===== config.mk =====
export PLATFORM = ihp-sg13g2
export DESIGN_NAME = dctrl_master_flat
export DESIGN_NICKNAME = d
export VERILOG_FILES = /design/src/rtl/dctrl_master_if.sv /design/src/rtl/dctrl_master.sv /design/src/flat_wrapper.sv
export SDC_FILE = /design/constraint.sdc
export NUM_CORES = 1
export LEC_CHECK = 0
export BUFFER_PORTS_ARGS = -buffer_cell sg13g2_buf_2
export CAP_MARGIN = 5
export CELL_PAD_IN_SITES_DETAIL_PLACEMENT = 0
export CELL_PAD_IN_SITES_GLOBAL_PLACEMENT = 1
export CORE_ASPECT_RATIO = 1.5
export CORE_MARGIN = 20
export CORE_UTILIZATION = 47
export DETAILED_ROUTE_END_ITERATION = 7
export GPL_TIMING_DRIVEN = 0
export PLACE_DENSITY_LB_ADDON = 0.1
export SKIP_LAST_GASP = 1
export SLEW_MARGIN = 10
export SYNTH_ARGS = -nofsm -noshare
export SYNTH_HDL_FRONTEND = slang
export SYNTH_SLANG_ARGS = --single-unit
export TNS_END_PERCENT = 30

===== constraint.sdc =====
create_clock -name clk -period 1.51 [get_ports clk]
set_input_delay 0.151 -clock clk [delete_from_list [all_inputs] [get_ports clk]]
set_output_delay 0.151 -clock clk [all_outputs]
set_load 0.02 [all_outputs]

===== src/rtl/dctrl_master_if.sv =====
`default_nettype none
// ============================================================================
//  Module      : dctrl_master_if
//  Description : Command/response handshake and transceiver pin bundle for
//                the DCTRL control-line master.
//                master modport = the dctrl_master side.
//                slave  modport = the front end / transceiver side.
//  Revision    : 1.0  initial release
// ============================================================================
interface dctrl_master_if;
  // command request from the register-access front end
  logic        cmd_valid;
  logic        cmd_ready;
  logic        cmd_write;
  logic [7:0]  cmd_chipid;
  logic [15:0] cmd_addr;
  logic [15:0] cmd_wdata;
  // completion report
  logic        rsp_valid;
  logic [15:0] rsp_data;
  logic [1:0]  rsp_error;
  logic        tx_echo_err;
  // transceiver pins
  logic        dctrl_d;
  logic        dctrl_de;
  logic        dctrl_ren;
  logic        dctrl_r;

  modport master (
    input  cmd_valid, cmd_write, cmd_chipid, cmd_addr, cmd_wdata, dctrl_r,
    output cmd_ready, rsp_valid, rsp_data, rsp_error, tx_echo_err,
           dctrl_d, dctrl_de, dctrl_ren
  );

  modport slave (
    output cmd_valid, cmd_write, cmd_chipid, cmd_addr, cmd_wdata, dctrl_r,
    input  cmd_ready, rsp_valid, rsp_data, rsp_error, tx_echo_err,
           dctrl_d, dctrl_de, dctrl_ren
  );
endinterface
`default_nettype wire


===== src/rtl/dctrl_master.sv =====
`default_nettype none
// ============================================================================
//  Module      : dctrl_master
//  Description : Half-duplex single-wire DCTRL link master. Serialises write
//                and read transactions as UART-like characters (start 0,
//                8 data bits LSB first, stop 1), handles bus turnaround,
//                receives the 3-character read reply and reports status.
//                Optional feature macro: DCTRL_ECHO_CHECK_EN (listen to the
//                line while transmitting and flag echo mismatches).
//  Revision    : 1.0  initial release
// ============================================================================
module dctrl_master #(
  parameter int         CLKS_PER_BIT    = 4,
  parameter int         TURNAROUND_BITS = 5,
  parameter int         TIMEOUT_BITS    = 64,
  parameter logic [7:0] OPCODE_WRITE    = 8'h9C,
  parameter logic [7:0] OPCODE_READ     = 8'h4E
) (
  input  logic           clk,
  input  logic           rst,
  dctrl_master_if.master bus
);

  localparam int TRN_CYCLES = TURNAROUND_BITS * CLKS_PER_BIT;
  localparam int TO_CYCLES  = TIMEOUT_BITS * CLKS_PER_BIT;
  localparam int TMR_MAX    = (TO_CYCLES > TRN_CYCLES) ? TO_CYCLES : TRN_CYCLES;
  localparam int TMR_W      = $clog2(TMR_MAX);
  localparam int BCLK_W     = $clog2(CLKS_PER_BIT);

  localparam logic [TMR_W-1:0]  TRN_LAST  = TMR_W'(TRN_CYCLES - 1);
  localparam logic [TMR_W-1:0]  TO_LAST   = TMR_W'(TO_CYCLES - 1);
  localparam logic [TMR_W-1:0]  TMR_ONE   = TMR_W'(1);
  localparam logic [BCLK_W-1:0] BCLK_LAST = BCLK_W'(CLKS_PER_BIT - 1);
  localparam logic [BCLK_W-1:0] BCLK_MID  = BCLK_W'(CLKS_PER_BIT / 2);
  localparam logic [BCLK_W-1:0] BCLK_ONE  = BCLK_W'(1);

  localparam logic [1:0] ERR_NONE    = 2'd0;
  localparam logic [1:0] ERR_TIMEOUT = 2'd1;
  localparam logic [1:0] ERR_FRAME   = 2'd2;
  localparam logic [1:0] ERR_CHIPID  = 2'd3;

`ifdef DCTRL_ECHO_CHECK_EN
  localparam logic REN_DURING_TX = 1'b0;   // receiver stays on to hear our own echo
`else
  localparam logic REN_DURING_TX = 1'b1;
`endif

  typedef enum logic [2:0] {
    S_IDLE    = 3'd0,
    S_TX      = 3'd1,
    S_REL     = 3'd2,
    S_RX_WAIT = 3'd3,
    S_RX_CHAR = 3'd4,
    S_REDRIVE = 3'd5,
    S_DONE    = 3'd6
  } state_t;

  state_t            state_q;
  logic              cmd_ready_q, rsp_valid_q;
  logic [15:0]       rsp_data_q;
  logic [1:0]        rsp_error_q, err_q;
  logic              d_q, de_q, ren_q;
  logic              wr_q;
  logic [7:0]        chipid_q;
  logic [15:0]       addr_q, wdata_q;
  logic [BCLK_W-1:0] bclk_q;      // clock index inside the current line bit
  logic [3:0]        bit_q;       // 0 start, 1..8 data, 9 stop
  logic [2:0]        chr_q;       // transmit character index
  logic [1:0]        rxchr_q;     // receive character index
  logic [TMR_W-1:0]  tmr_q;       // turnaround / timeout counter
  logic [7:0]        rx_shift_q, rx_lo_q, rx_hi_q;
  logic [1:0]        rx_sync_q;
  logic              rx_bit;
  logic [7:0]        tx_byte;
  logic [2:0]        last_chr;
  logic              next_bit;

  // Two-flop synchroniser for the asynchronous receive pin; idles high.
  always_ff @(posedge clk) begin
    if (rst) rx_sync_q <= 2'b11;
    else     rx_sync_q <= {rx_sync_q[0], bus.dctrl_r};
  end
  assign rx_bit = rx_sync_q[1];

  // Character currently being sent and the level of the bit that follows.
  always_comb begin
    tx_byte = 8'hFF;
    case (chr_q)
      3'd0:    tx_byte = wr_q ? OPCODE_WRITE : OPCODE_READ;
      3'd1:    tx_byte = chipid_q;
      3'd2:    tx_byte = addr_q[7:0];
      3'd3:    tx_byte = addr_q[15:8];
      3'd4:    tx_byte = wdata_q[7:0];
      3'd5:    tx_byte = wdata_q[15:8];
      default: tx_byte = 8'hFF;
    endcase
    last_chr = wr_q ? 3'd5 : 3'd3;
    // bit_q 0..7 is followed by data bit bit_q; bit 8 is followed by the stop bit
    next_bit = (bit_q < 4'd8) ? tx_byte[bit_q[2:0]] : 1'b1;
  end

  // Transaction sequencer: all pin and status outputs are registered here.
  always_ff @(posedge clk) begin
    if (rst) begin
      state_q     <= S_IDLE;
      cmd_ready_q <= 1'b0;
      rsp_valid_q <= 1'b0;
      rsp_data_q  <= 16'h0000;
      rsp_error_q <= ERR_NONE;
      err_q       <= ERR_NONE;
      d_q         <= 1'b1;
      de_q        <= 1'b1;
      ren_q       <= 1'b1;
      wr_q        <= 1'b0;
      chipid_q    <= 8'h00;
      addr_q      <= 16'h0000;
      wdata_q     <= 16'h0000;
      bclk_q      <= '0;
      bit_q       <= 4'd0;
      chr_q       <= 3'd0;
      rxchr_q     <= 2'd0;
      tmr_q       <= '0;
      rx_shift_q  <= 8'h00;
      rx_lo_q     <= 8'h00;
      rx_hi_q     <= 8'h00;
    end else begin
      rsp_valid_q <= 1'b0;
      case (state_q)
        S_IDLE: begin
          d_q   <= 1'b1;
          de_q  <= 1'b1;
          ren_q <= 1'b1;
          if (bus.cmd_valid && cmd_ready_q) begin
            wr_q        <= bus.cmd_write;
            chipid_q    <= bus.cmd_chipid;
            addr_q      <= bus.cmd_addr;
            wdata_q     <= bus.cmd_wdata;
            cmd_ready_q <= 1'b0;
            d_q         <= 1'b0;          // first start bit goes out next cycle
            ren_q       <= REN_DURING_TX;
            bclk_q      <= '0;
            bit_q       <= 4'd0;
            chr_q       <= 3'd0;
            rxchr_q     <= 2'd0;
            err_q       <= ERR_NONE;
            state_q     <= S_TX;
          end else begin
            cmd_ready_q <= 1'b1;
          end
        end

        S_TX: begin
          if (bclk_q == BCLK_LAST) begin
            bclk_q <= '0;
            if (bit_q == 4'd9) begin
              if (chr_q == last_chr) begin
                d_q <= 1'b1;
                if (wr_q) begin
                  ren_q       <= 1'b1;
                  rsp_valid_q <= 1'b1;
                  rsp_data_q  <= 16'h0000;
                  rsp_error_q <= ERR_NONE;
                  state_q     <= S_DONE;
                end else begin
                  de_q    <= 1'b0;
                  ren_q   <= 1'b0;
                  tmr_q   <= '0;
                  state_q <= S_REL;
                end
              end else begin
                chr_q <= chr_q + 3'd1;
                bit_q <= 4'd0;
                d_q   <= 1'b0;
              end
            end else begin
              bit_q <= bit_q + 4'd1;
              d_q   <= next_bit;
            end
          end else begin
            bclk_q <= bclk_q + BCLK_ONE;
          end
        end

        S_REL: begin
          if (tmr_q == TRN_LAST) begin
            tmr_q   <= '0;
            state_q <= S_RX_WAIT;
          end else begin
            tmr_q <= tmr_q + TMR_ONE;
          end
        end

        S_RX_WAIT: begin
          if (!rx_bit) begin
            // the detecting cycle already counts as clock 0 of the start bit
            bclk_q  <= BCLK_ONE;
            bit_q   <= 4'd0;
            state_q <= S_RX_CHAR;
          end else if (tmr_q == TO_LAST) begin
            if (err_q == ERR_NONE) err_q <= ERR_TIMEOUT;
            ren_q   <= 1'b1;
            tmr_q   <= '0;
            state_q <= S_REDRIVE;
          end else begin
            tmr_q <= tmr_q + TMR_ONE;
          end
        end

        S_RX_CHAR: begin
          if (bclk_q == BCLK_LAST) begin
            bclk_q <= '0;
            bit_q  <= bit_q + 4'd1;
          end else begin
            bclk_q <= bclk_q + BCLK_ONE;
          end
          if (bclk_q == BCLK_MID) begin
            if ((bit_q >= 4'd1) && (bit_q <= 4'd8))
              rx_shift_q <= {rx_bit, rx_shift_q[7:1]};
            if (bit_q == 4'd9) begin
              if (!rx_bit) begin
                if (err_q == ERR_NONE) err_q <= ERR_FRAME;
                ren_q   <= 1'b1;
                tmr_q   <= '0;
                state_q <= S_REDRIVE;
              end else begin
                case (rxchr_q)
                  2'd0: if ((rx_shift_q != chipid_q) && (err_q == ERR_NONE)) err_q <= ERR_CHIPID;
                  2'd1: rx_lo_q <= rx_shift_q;
                  default: rx_hi_q <= rx_shift_q;
                endcase
                tmr_q <= '0;
                if (rxchr_q == 2'd2) begin
                  ren_q   <= 1'b1;
                  state_q <= S_REDRIVE;
                end else begin
                  // leave mid-stop-bit so the next start edge is not missed
                  rxchr_q <= rxchr_q + 2'd1;
                  state_q <= S_RX_WAIT;
                end
              end
            end
          end
        end

        S_REDRIVE: begin
          if (tmr_q == TRN_LAST) begin
            de_q        <= 1'b1;
            rsp_valid_q <= 1'b1;
            rsp_error_q <= err_q;
            rsp_data_q  <= (err_q == ERR_NONE) ? {rx_hi_q, rx_lo_q} : 16'h0000;
            state_q     <= S_DONE;
          end else begin
            tmr_q <= tmr_q + TMR_ONE;
          end
        end

        S_DONE: begin
          cmd_ready_q <= 1'b1;
          state_q     <= S_IDLE;
        end

        default: state_q <= S_IDLE;
      endcase
    end
  end

`ifdef DCTRL_ECHO_CHECK_EN
  logic [1:0] echo_stb_q;
  logic [1:0] echo_exp_q;
  logic       echo_err_q;

  // Delay the mid-bit strobe and driven level by the synchroniser depth, then compare with the heard line.
  always_ff @(posedge clk) begin
    if (rst) begin
      echo_stb_q <= 2'b00;
      echo_exp_q <= 2'b11;
      echo_err_q <= 1'b0;
    end else begin
      echo_stb_q <= {echo_stb_q[0], (state_q == S_TX) && (bclk_q == BCLK_MID)};
      echo_exp_q <= {echo_exp_q[0], d_q};
      if (echo_stb_q[1] && (rx_bit != echo_exp_q[1])) echo_err_q <= 1'b1;
    end
  end
  assign bus.tx_echo_err = echo_err_q;
`else
  assign bus.tx_echo_err = 1'b0;
`endif

  assign bus.cmd_ready = cmd_ready_q;
  assign bus.rsp_valid = rsp_valid_q;
  assign bus.rsp_data  = rsp_data_q;
  assign bus.rsp_error = rsp_error_q;
  assign bus.dctrl_d   = d_q;
  assign bus.dctrl_de  = de_q;
  assign bus.dctrl_ren = ren_q;

endmodule
`default_nettype wire


===== src/flat_wrapper.sv =====
// flat-port wrapper written by rule: the top's interface ports become plain ports
module dctrl_master_flat 
#(
  parameter int         CLKS_PER_BIT    = 4,
  parameter int         TURNAROUND_BITS = 5,
  parameter int         TIMEOUT_BITS    = 64,
  parameter logic [7:0] OPCODE_WRITE    = 8'h9C,
  parameter logic [7:0] OPCODE_READ     = 8'h4E
)
  (clk, rst, bus_cmd_valid, bus_cmd_write, bus_cmd_chipid, bus_cmd_addr, bus_cmd_wdata, bus_dctrl_r, bus_cmd_ready, bus_rsp_valid, bus_rsp_data, bus_rsp_error, bus_tx_echo_err, bus_dctrl_d, bus_dctrl_de, bus_dctrl_ren);
  dctrl_master_if bus_i ();
  input  logic clk;
  input  logic rst;
  input wire logic [$bits(bus_i.cmd_valid)-1:0] bus_cmd_valid;
  input wire logic [$bits(bus_i.cmd_write)-1:0] bus_cmd_write;
  input wire logic [$bits(bus_i.cmd_chipid)-1:0] bus_cmd_chipid;
  input wire logic [$bits(bus_i.cmd_addr)-1:0] bus_cmd_addr;
  input wire logic [$bits(bus_i.cmd_wdata)-1:0] bus_cmd_wdata;
  input wire logic [$bits(bus_i.dctrl_r)-1:0] bus_dctrl_r;
  output wire logic [$bits(bus_i.cmd_ready)-1:0] bus_cmd_ready;
  output wire logic [$bits(bus_i.rsp_valid)-1:0] bus_rsp_valid;
  output wire logic [$bits(bus_i.rsp_data)-1:0] bus_rsp_data;
  output wire logic [$bits(bus_i.rsp_error)-1:0] bus_rsp_error;
  output wire logic [$bits(bus_i.tx_echo_err)-1:0] bus_tx_echo_err;
  output wire logic [$bits(bus_i.dctrl_d)-1:0] bus_dctrl_d;
  output wire logic [$bits(bus_i.dctrl_de)-1:0] bus_dctrl_de;
  output wire logic [$bits(bus_i.dctrl_ren)-1:0] bus_dctrl_ren;
  assign bus_i.cmd_valid = bus_cmd_valid;
  assign bus_i.cmd_write = bus_cmd_write;
  assign bus_i.cmd_chipid = bus_cmd_chipid;
  assign bus_i.cmd_addr = bus_cmd_addr;
  assign bus_i.cmd_wdata = bus_cmd_wdata;
  assign bus_i.dctrl_r = bus_dctrl_r;
  assign bus_cmd_ready = bus_i.cmd_ready;
  assign bus_rsp_valid = bus_i.rsp_valid;
  assign bus_rsp_data = bus_i.rsp_data;
  assign bus_rsp_error = bus_i.rsp_error;
  assign bus_tx_echo_err = bus_i.tx_echo_err;
  assign bus_dctrl_d = bus_i.dctrl_d;
  assign bus_dctrl_de = bus_i.dctrl_de;
  assign bus_dctrl_ren = bus_i.dctrl_ren;
  dctrl_master #(.CLKS_PER_BIT(CLKS_PER_BIT), .TURNAROUND_BITS(TURNAROUND_BITS), .TIMEOUT_BITS(TIMEOUT_BITS), .OPCODE_WRITE(OPCODE_WRITE), .OPCODE_READ(OPCODE_READ)) u_core (.clk(clk), .rst(rst), .bus(bus_i));
endmodule

# Word level (Yosys, flattened, before mapping)
# Cells that the tools add are included.
# W data, S select, Z words.
[word_totals]
elab_cells = 213
regBits = 114
out_inout_bits = 24
inputBits = 45
[op_classes]
n_reduce_logical = 33
muxes = 103
bitwise = 1
n_addsub = 5
eq_ne = 45
order_cmp = 4
[ops]
columns = ["op", "count"]
rows = [
  ["$mux W16", 6],
  ["$mux W8", 11],
  ["$mux W3", 18],
  ["$pmux W8 S6", 1],
  ["$mux W2", 21],
  ["$pmux W8 S5", 1],
  ["$pmux W16 S2", 1],
  ["$ne A2 B1 Y1 const B", 14],
  ["$reduce_and A9 Y1", 3],
  ["$mux W1", 25],
  ["$mux W4", 6],
  ["$reduce_and A6 Y1", 4],
  ["$pmux W3 S6", 1],
  ["$pmux W4 S4", 1],
  ["$eq A3 B3 Y1 const B", 5],
  ["$ne A3 B3 Y1 const B", 5],
  ["$reduce_and A5 Y1", 3],
  ["$eq A3 B2 Y1 const B", 4],
  ["$pmux W2 S3", 2],
  ["$ne A2 B2 Y1 const B", 5],
  ["$reduce_and A10 Y1", 1],
  ["$reduce_bool A3 Y1", 3],
  ["$add A8 B1 Y8 const B", 1],
  ["$eq A8 B5 Y1 const B", 1],
  ["other kinds (31)", 48],
]

# Longest topological paths before layout
# Gate-level depths: netlist (run 1).
[depth]
word_depth = 8
depth_mapped = 10
mapped_depth_nobuf = 6

# Worst setup path before layout (run 1)
# No wires, ideal clock.
[synth_timing]
kind = "register -> register"
from = "reg u_core.wr_q"
to = "reg u_core.rsp_data_q[0] (netlist: u_core.bus.rsp_data[0])"
t_arrival_ns = 1.103
path_buffers = 3
t_required_ns = 1.391
setup_time_ns = 0.119
path_stages_with_launch = 10
slack_ns = 0.289
period_less_slack_ns = 1.221
cell_sequence = "dfrbpq_1 > buf_8 > nor2b_2 > mux2_2 > and4_1 > a221oi_1 > buf_2 > buf_4 > and2_1 > a21o_1"
[synth_between]
elab_chain_cells = 4
word_cells_on_any_way = 5
cone_classes = "eq/ne: 3; mux: 1; reduce/logical: 1"
[synth_rtl]
columns = ["item", "line_no", "source"]
rows = [
  ["start: declaration", "dctrl_master.sv:63", "logic wr_q;"],
  ["start signal: assignment", "dctrl_master.sv:134", "wr_q <= bus.cmd_write;"],
  ["$mux W3", "dctrl_master.sv:97", "last_chr = wr_q ? 3'd5 : 3'd3;"],
  ["$eq A3 B3 Y1", "dctrl_master.sv:156", "if (chr_q == last_chr) begin"],
  ["$ne A2 B1 Y1 (no source line)", "--", ""],
  ["$reduce_and A6 Y1 (no source line) (*)", "--", ""],
  ["end signal: assignment", "dctrl_master.sv:250", "rsp_data_q <= (err_q == ERR_NONE) ? {rx_hi_q, rx_lo_q} : 16'h0000;"],
  ["end: declaration", "dctrl_master.sv:60", "logic [15:0] rsp_data_q;"],
]
# Mark *: on every way between the ends. The rest lies on a longest branch, timed or not.
# A chain may end at the register's enable or synchronous reset.

# Worst setup path in the final report (run 1)
[layout_timing]
from = "reg u_core.wr_q"
to = "reg u_core.rsp_data_q[2] (netlist: u_core.bus.rsp_data[2])"
# The elaborated chain is that of the path after synthesis.

==> qor.yml, run 1 <==
timing:
  setup_viol_count_final: 0
  finalSetupTns_ns: 0
  worst_slew_pin_slew_ns: 0.292
  post-route-period-util_pct: 98.0
  rsz0062_at_grt: "yes"
  slew_violations: 0
  timing.hold.ws_ns: 0.0986
  slew_headroom_pct: 88.3
  skew_ns: 0.0149
  hold_viol: 0
  fmax_mhz: 676
  min_period_ns: 1.48
  drv_fanout: 1
finish:
  final_area_um2: 15900
  area_delta_synth_final_pct: 37.5
  nets: 1126
  fin_cells: 1093
  diodes: 0
  drive_above_1_share_pct: 17.4
outcome:
  violations: "max-fanout violations"
  status: "finished with violations"
drt:
  antenna_left: 0
  drtPass1Iterations: 4
  finalWirelength_um: 27800
  viasPerCell: 5.77
  drc_errors: 0
  wl_per_cell_um: 25.4
  first_iter_violations: 415
  dr_total_vias: 6309
worst_setup_path:
  path_cells: "buf_8, buf_8, nor2b_2, mux2_2, and4_1, a221oi_1, buf_2, buf_8, buf_8, and2_1, a21o_1"
  cp.arrival_ns: 1.72
  cp_max_fo: 8
  max_stage_delay_ns: 0.21
  crit_slowest_cell: "a221oi_1"
  cpMostUsedCell: "buf_8"
  startpoint_type: "register"
  path_buf_inv: 5
  endpoint_kind: "register"
  crit_family: "buffers and inverters"
  reg2reg_slack_ns: 0.03
  crit_required_ns: 1.75
  worstSetupPathType: "reg2reg"
grt:
  grt_pass1_wl_um: 42600
  grt_pass1_vias: 6274
  grt_start_max_net_pins: 17
  antenna_found_initial: 0
  grt-ovfl-total: 0
  grt_util_all_layers_pct: 9.65
yosys:
  netlist_top_cells_count: "nand2_1, dfrbpq_1, a21oi_1, nand2b_1, o21ai_1"
  synth_area_per_cell_um2: 15.7
  synth_area_um2: 11600
  synth-main-ff-cell: "dfrbpq_1"
  synthTopCellsByArea: "dfrbpq_1, nand2_1, a21oi_1"
  yosysTopAreaCell: "dfrbpq_1"
  synth_cells: 740
  synth.most_common_cell: "nand2_1"
  ys_seq_area_share_pct: 48.2
  synth_top_area_share_pct: 48.2
  ys_warn_count: 1
  synth_cell_types: 38
  ys_ff_latch: 114
floorplan:
  io_pins: 69
  well_tap_count: 0
  die-area_um2: 39100
  design.core.area_um2: 24100
  dieHeight_um: 232
  die_w_um: 168
  rows: 50
  start_util_pct: 48.0
pwr:
  power.total_w: 0.0110
  p_leak_nw: 621
  power.density_nw_per_um2: 689
  worst_ir_drop_vdd_mv: 10.6
placed_design:
  post-dp-hpwl_um: 20600
  gp_congestion: 0.516
  io_buffer_count: 67
  dp_cells: 960
  place_area_um2: 13300
cts:
  clkLatencyLatePin_ns: 0.37
  clockRootBuffer: "buf_8"
  clk_pin_slew_ns: 0.02
  cts_tree: "built"
  h-tree-depth: 5
  cts_buffer_depth: 3
  cts_buffers: 49
  clock-sinks: 114
job:
  maxCapViolCount: 0
min_path:
  min_path_type: "in2reg"
flip-flops by register name, summed over array words and instances (netlist names):
signal,cells
u_core.bus.dctrl_de,1
u_core.bus.rsp_data,16
u_core.rx_lo_q,8
u_core.tmr_q,8
u_core.chipid_q,8
u_core.rx_hi_q,8
u_core.rx_shift_q,8
u_core.addr_q,16
u_core.bus.dctrl_d,1
u_core.state_q,3
u_core.rx_sync_q,2
u_core.chr_q,3
u_core.bus.rsp_error,2
u_core.bclk_q,2
u_core.bus.rsp_valid,1
u_core.rxchr_q,2
u_core.err_q,2
u_core.bus.cmd_ready,1
u_core.wdata_q,16
u_core.bit_q,4
u_core.bus.dctrl_ren,1
u_core.wr_q,1
placed cells by master, fill, tap and decap left out, types with 17 or more instances in the layout:
| cell type | n |
|---|---|
| dfrbpq_1 | 114 |
| a21o_1 | 25 |
| nor2b_1 | 23 |
| nor2_1 | 30 |
| nand2_1 | 134 |
| buf_8 | 45 |
| o21ai_1 | 36 |
| mux2_1 | 17 |
| dlygate4sd3_1 | 42 |
| buf_1 | 76 |
| buf_2 | 96 |
| inv_1 | 25 |
| tiehi | 114 |
| nand3_1 | 17 |
| a21oi_1 | 95 |
| nand2b_1 | 38 |
| and2_1 | 28 |
final timing paths:
| check | from | end | cells after the start |
|---|---|---|---|
| max | u_core.wr_q | u_core.bus.rsp_data[2] | 11 |
| min | rst | u_core.tmr_q[2] | 4 |
| max reg2reg | u_core.wr_q | u_core.bus.rsp_data[2] | 11 |
| min reg2reg | u_core.wdata_q[15] | u_core.wdata_q[15] | 2 |
layout make-up:
cell class                      count  area (um2)
Fill cell                        1223        8200
Sequential cell                   114        5580
Multi-Input combinational cell    552        5330
Timing Repair Buffer              178        1880
Clock buffer                       49        1500
Tie cell                          115         835
Buffer                             56         624
Inverter                           15        88.9
Clock inverter                     14        76.2
through the flow:
step / setup WS (ns) / utilization [%]
3_5_place_dp: -0.287 / 55.1
4_1_cts: -0.0233 / 65.0
3_3_place_gp: 0.0535 / 53.9
2_1_floorplan: 0.289 / -
5_1_grt: -0.0599 / 66.0
6_report: 0.0306 / 66.0
report_power, final:
group | internal (W) | switching (W)
Combinational | 0.000869 | 0.00118
Sequential | 0.00439 | 0.000105
Clock | 0.00316 | 0.00127
tightest hold or removal path, stage by stage:
cell and delay, ns:
buf_2 0.07, nor2_1 0.04, and4_1 0.09, a21o_1 0.07
cells by family (layout without fill, tap and decap cells):
group | after synthesis | in the layout | share of synthesized area (%)
xor gates and xnor gates | 9 | 9 | 1.13
AOI/OAI and AO/OA | 179 | 179 | 15.5
buffers and inverters | 72 | 312 | 6.01
muxes | 19 | 19 | 3.16
DFF | 114 | 114 | 48.2
other | 2 | 115 | 0.125
and+or+nand+nor | 345 | 345 | 25.9
timing repair:
action,in CTS,in global routing
gates cloned,0,0
setup buffers,10,19
pin swaps,5,10
hold buffers,42,0
resized for setup,18,25
endpoints found under the hold margin,42,0
endpoints found under the setup margin,85,85
routing by layer:
metal | vias up | GRT usage [%] | wire length (um)
Metal5 | - | 0 | 0
Metal4 | 0 | 0.936 | 1750
Metal3 | 236 | 12.3 | 10300
Metal2 | 2866 | 27.2 | 15700
Metal1 | 3207 | - | -
Note: power is estimated with default switching activity, not from simulation.
==> inputs of run 2 (changes only) <==
--- a/config.mk
+++ b/config.mk
@@ -11,10 +11,11 @@
 export CELL_PAD_IN_SITES_GLOBAL_PLACEMENT = 1
 export CORE_ASPECT_RATIO = 1.5
 export CORE_MARGIN = 20
-export CORE_UTILIZATION = 47
+export CORE_UTILIZATION = 43
 export DETAILED_ROUTE_END_ITERATION = 7
 export GPL_TIMING_DRIVEN = 0
 export PLACE_DENSITY_LB_ADDON = 0.1
+export REMOVE_ABC_BUFFERS = 1
 export SKIP_LAST_GASP = 1
 export SLEW_MARGIN = 10
 export SYNTH_ARGS = -nofsm -noshare
==> constraint.sdc (replaced) <==
create_clock -name clk -period 1.25 [get_ports clk]
set_input_delay 0.125 -clock clk [delete_from_list [all_inputs] [get_ports clk]]
set_output_delay 0.125 -clock clk [all_outputs]
set_load 0.02 [all_outputs]
==> qor.yml, run 2 (synthesis results as in run 1) <==
outcome:
  status: "finished with violations"
  violations: "max-fanout violations, negative setup slack"
timing:
  worst_slew_pin_slew_ns: 0.259  # -0.0329 ns
  finalSetupTns_ns: -4.57  # -4.57 ns
  drv_fanout: 1  # unchanged
  hold_viol: 0  # unchanged
  slew_violations: 0  # unchanged
  finalWorstSetupSlack_ns: -0.138  # -0.168 ns
  setup_viol_count_final: 71  # +71
  skew_ns: 0.0122  # -0.00271 ns
  rsz0062_at_grt: "yes"
  min_period_ns: 1.39  # -0.0916 ns
  slew_headroom_pct: 89.7  # +1.3 points
  fmax_mhz: 721  # +6.6%
  post-route-period-util_pct: 111  # +13 points
pwr:
  p_leak_nw: 714  # +15%
  worst_ir_drop_vdd_mv: 18.4  # +73%
  power.density_nw_per_um2: 816  # +18%
drt:
  first_iter_violations: 337  # -19%
  finalWirelength_um: 26400  # -4.9%
  antenna_left: 0  # unchanged
  drc_errors: 0  # unchanged
  wl_per_cell_um: 23.3  # -8.2%
  drtPass1Iterations: 4  # unchanged
  viasPerCell: 5.57  # -3.5%
  dr_total_vias: 6314  # +0.079%
placed_design:
  post-place-ws_ns: -0.780  # -0.493 ns
  gp_congestion: 0.516  # unchanged
  io_buffer_count: 67  # unchanged
  post-dp-hpwl_um: 18300  # -11%
  dp_cells: 932  # -2.9%
  place_area_um2: 12900  # -3.0%
grt:
  grt-ovfl-total: 0  # unchanged
  grt_pass1_vias: 6055  # -3.5%
  grt_pass1_wl_um: 40200  # -5.6%
  grt_start_max_net_pins: 17  # unchanged
  grt_util_all_layers_pct: 8.36  # -1.3 points
  antenna_found_initial: 0  # unchanged
worst_setup_path:
  reg2reg_slack_ns: -0.14  # -0.17 ns
  r2r_start: "u_core.chr_q[1]"
  reg2regPathDepth: 10  # -1
  worstSetupPathType: "reg2reg"
  cp_max_fo: 8  # unchanged
  cp.arrival_ns: 1.64  # -0.08 ns
  endpoint_kind: "register"
  startpoint_type: "register"
  crit_required_ns: 1.50  # -0.25 ns
  reg2reg_to: "u_core.bus.rsp_data[3]"
floorplan:
  die-area_um2: 42000  # +7.4%
  rows: 52  # +4.0%
  well_tap_count: 0  # unchanged
  dieHeight_um: 241  # +3.8%
  design.core.area_um2: 26200  # +8.7%
  io_pins: 69  # unchanged
  die_w_um: 174  # +3.5%
  start_util_pct: 44.2  # -3.8 points
cts:
  cts_tree: "built"
  cts_buffers: 49  # unchanged
  clk_pin_slew_ns: 0.03  # about the same
  h-tree-depth: 5  # unchanged
  clkLatencyLatePin_ns: 0.37  # about the same
  clock-sinks: 114  # unchanged
  clockRootBuffer: "buf_8"
  cts_buffer_depth: 3  # unchanged
finish:
  layout.cells.most_common: "nand2_1"
  diodes: 0  # unchanged
  drive_above_1_share_pct: 20.9  # +3.5 points
  area_delta_synth_final_pct: 44.9
  nets: 1166  # +3.6%
  final_cell_mix: "nand2_1, tiehi, buf_1"
  fin_cells: 1133  # +3.7%
  final_area_um2: 16800  # +5.4%
min_path:
  holdPathStages: 5  # +1
  min_path_type: "in2reg"
  holdPathEnd: "u_core.bus.cmd_ready"
  hp-start: "bus_cmd_valid"
job:
  maxCapViolCount: 0  # unchanged
-- run 2: cell count changes in the layout (fill, tap and decap cells not counted), moves of 4 or more --
cell,previous run,this run
nand2_1,134,128
dfrbpq_1,114,100
nand2_2,5,11
a21oi_1,95,91
buf_16,16,23
buf_8,45,55
a21oi_2,1,5
dfrbpq_2,0,14
buf_1,76,101
buf_4,8,16
buf_2,96,86
-- run 2: per-stage QoR --
stage	util [%]	total power [W]	hold slack (ns)
finish	64.0	0.0137	0.157
global route	64.0	0.0142	0.167
CTS	62.1	0.0135	0.126
detailed placement	49.2	0.00742	0.276
global placement	47.3	0.00728	0.268
floorplan	-	0.00677	0.178
-- run 2: worst max path at each step --
stage	cells past startpoint	start	slack, ns	endpoint
2_1_floorplan	5	u_core.state_q[2]	-1.01	u_core.rxchr_q[1]
3_3_place_gp	5	u_core.state_q[2]	-2.10	u_core.rxchr_q[1]
3_5_place_dp	10	u_core.state_q[2]	-0.78	u_core.chipid_q[2]
4_1_cts	10	u_core.chr_q[1]	-0.11	u_core.bus.rsp_data[8]
5_1_grt	10	u_core.chr_q[1]	-0.20	u_core.bus.rsp_data[5]
6_report	10	u_core.chr_q[1]	-0.14	u_core.bus.rsp_data[3]
-- run 2: worst max-delay path, stage by stage, from the launching register on --
cell and delay [ns]:
dfrbpq_2 0.21, buf_8 0.08, nor2b_1 0.11, mux2_2 0.15
and4_1 0.17, a221oi_1 0.09, buf_2 0.12, buf_8 0.09
buf_16 0.08, and2_1 0.07, a21o_1 0.10
-- run 2: metal layers --
layer | routed length, um | share of wire, % | up-vias | track usage [%]
Metal5 | 12 | 0.045 | - | 0
Metal4 | 1450 | 5.5 | 2 | 0.369
Metal3 | 9740 | 37 | 208 | 10.9
Metal2 | 15200 | 58 | 2815 | 23.9
Metal1 | - | - | 3289 | -
-- run 2: layout make-up --
cell class / instances / area, um2
flip-flops and latches: 114 / 5610
fillers: 1354 / 9430
inverters: 15 / 92.5
clock inverters: 14 / 76.2
clock buffers: 49 / 1500
repair buffers: 274 / 3270
multi-input cells: 552 / 5410
tie cells: 115 / 835
-- run 2: where the power goes --
part           internal, W  switching [W]  total [W]
clock network      0.00382        0.00154    0.00536
logic              0.00141        0.00151    0.00292
registers          0.00532       0.000119    0.00544
-- run 2: what timing repair did --
action                                 4_1_cts  5_1_grt
endpoints found under the hold margin       42        0
pin swaps                                   36       35
setup endpoints to repair                  111       96
gates resized for setup                    122       35
setup buffers                               65       39
hold buffers                                42        0
==> inputs of run 3 (changes only) <==
--- a/config.mk
+++ b/config.mk
@@ -11,7 +11,7 @@
 export CELL_PAD_IN_SITES_GLOBAL_PLACEMENT = 1
 export CORE_ASPECT_RATIO = 1.5
 export CORE_MARGIN = 20
-export CORE_UTILIZATION = 43
+export CORE_UTILIZATION = 47
 export DETAILED_ROUTE_END_ITERATION = 7
 export GPL_TIMING_DRIVEN = 0
 export PLACE_DENSITY_LB_ADDON = 0.1
==> constraint.sdc (replaced) <==
create_clock -name clk -period 1.5 [get_ports clk]
set_input_delay 0.15 -clock clk [delete_from_list [all_inputs] [get_ports clk]]
set_output_delay 0.15 -clock clk [all_outputs]
set_load 0.02 [all_outputs]
==> qor.yml, run 3 (synthesis results as in run 1) <==
min_path:
  hp-start: "bus_cmd_valid"
  min_path_type: "in2reg"
grt:
  antenna_found_initial: 0  # unchanged
  grt_util_all_layers_pct: 8.65  # +0.29 points
  grt_pass1_vias: 6033  # -0.36%
  grt-ovfl-total: 0  # unchanged
  grt_start_max_net_pins: 17  # unchanged
  grt_pass1_wl_um: 39200  # -2.4%
finish:
  layout.cells.most_common: "nand2_1"
  drive_above_1_share_pct: 17.7  # -3.2 points
  area_delta_synth_final_pct: 36.5
  nets: 1112  # -4.6%
  final_area_um2: 15800  # -5.8%
  diodes: 0  # unchanged
  final_util_pct: 65.5  # +1.5 points
  final_cell_mix: "nand2_1, tiehi, dfrbpq_1"
floorplan:
  io_pins: 69  # unchanged
  design.core.area_um2: 24100  # -8.0%
  rows: 50  # -3.8%
  dieHeight_um: 232  # -3.6%
  well_tap_count: 0  # unchanged
  start_util_pct: 48.0  # +3.8 points
  die-area_um2: 39100  # -6.9%
  die_w_um: 168  # -3.3%
worst_setup_path:
  crit_required_ns: 1.73  # +0.23 ns
  crit_family: "simple AND/OR/NAND/NOR gates"
  reg2reg_slack_ns: 0.06  # +0.20 ns
  cp.arrival_ns: 1.67  # +0.03 ns
  crit_slowest_cell: "or4_1"
  max_stage_delay_ns: 0.23  # +0.02 ns
  path_buf_inv: 2  # -2
  endpoint_kind: "register"
  crit_start: "u_core.state_q[2]"
  r2r_start: "u_core.state_q[2]"
  path_cells: "buf_4, buf_4, a21oi_1, o21ai_1, and2_2, nand3_1, or4_1, a21oi_1"
  cp_max_fo: 8  # unchanged
  worstSetupPathType: "reg2reg"
  startpoint_type: "register"
outcome:
  status: "finished with violations"
  violations: "max-fanout violations"
drt:
  drtPass1Iterations: 4  # unchanged
  drc_errors: 0  # unchanged
  finalWirelength_um: 25100  # -5.0%
  dr_total_vias: 6166  # -2.3%
  wl_per_cell_um: 23.2  # -0.29%
  first_iter_violations: 368  # +9.2%
  viasPerCell: 5.71  # +2.5%
  antenna_left: 0  # unchanged
cts:
  clock-sinks: 114  # unchanged
  cts_tree: "built"
  clockRootBuffer: "buf_8"
  cts_buffer_depth: 3  # unchanged
  clk_pin_slew_ns: 0.02  # about the same
  h-tree-depth: 5  # unchanged
  clkLatencyLatePin_ns: 0.37  # about the same
  cts_buffers: 49  # unchanged
timing:
  rsz0062_at_grt: "yes"
  post-route-period-util_pct: 96.2  # -15 points
  hold_viol: 0  # unchanged
  fmax_mhz: 693  # -3.8%
  slew_headroom_pct: 90.9  # +1.3 points
  worst_slew_pin_slew_ns: 0.228  # -0.0314 ns
  drv_fanout: 1  # unchanged
  slew_violations: 0  # unchanged
  setup_viol_count_final: 0  # -100%
  min_period_ns: 1.44  # +0.0548 ns
  timing.hold.ws_ns: 0.179  # +0.0218 ns
  skew_ns: 0.0107  # -0.00149 ns
  finalWorstSetupSlack_ns: 0.0574  # +0.195 ns
placed_design:
  post-dp-hpwl_um: 18500  # +1.3%
  io_buffer_count: 67  # unchanged
  post-place-ws_ns: -0.469  # +0.311 ns
  place_area_um2: 12900  # -0.17%
  gp_congestion: 0.508  # -1.5%
job:
  maxCapViolCount: 0  # unchanged
pwr:
  worst_ir_drop_vdd_mv: 8.80  # -52%
  power.total_w: 0.0110  # -20%
  power.density_nw_per_um2: 693  # -15%
  p_leak_nw: 627  # -12%
## run 3: final timing paths
path / endpoint / depth (start not counted)
worst max-delay path: u_core.bit_q[3] / 8
worst min-delay path: u_core.bus.cmd_ready / 5
worst max register to register: u_core.bit_q[3] / 8
worst min register to register: u_core.wdata_q[15] / 2
## run 3: power by group
group	switching [W]	internal, W	total [W]
clock	0.00126	0.00318	0.00444
combinational	0.00113	0.000858	0.00199
sequential	0.000107	0.00443	0.00453
total	0.00250	0.00847	0.0110
## run 3: through the flow
| step | setup TNS [ns] | cells |
|---|---|---|
| 3_3_place_gp | -94.32 | 863 |
| 3_5_place_dp | -26.75 | 929 |
| 5_1_grt | -0.403 | 1079 |
| 6_report | 0 | 1079 |
| 2_1_floorplan | -30.02 | 796 |
| 4_1_cts | -0.00752 | 1057 |
## run 3: routing by layer
layer	vias up	wire length, um	track usage, %	share of wire, %
Metal1	3165	-	-	-
Metal2	2802	13700	23.8	55
Metal3	199	9890	11.9	39
Metal4	0	1490	0.335	5.9
Metal5	-	0	0	0
## run 3: what timing repair did
| action | in CTS | in global routing |
|---|---|---|
| setup endpoints to repair | 108 | 69 |
| pin swaps | 11 | 13 |
| hold endpoints to repair | 42 | 0 |
| hold buffers | 42 | 0 |
| gates resized for setup | 49 | 31 |
| setup buffers | 24 | 23 |
## run 3: area by class of cell
type	count	area, um2
Sequential cell	114	5590
Clock inverter	14	76.2
Fill cell	1220	8320
Clock buffer	49	1500
Tie cell	115	835
Inverter	15	88.9
Multi-Input combinational cell	552	5350
Timing Repair Buffer	220	2370
## run 3: tightest hold or removal path, delay by kind of cell
kind	cells	cell delay, ns
and+or+nand+nor	3	0.22
buffers and inverters	1	0.06
AOI/OAI and AO/OA	1	0.07
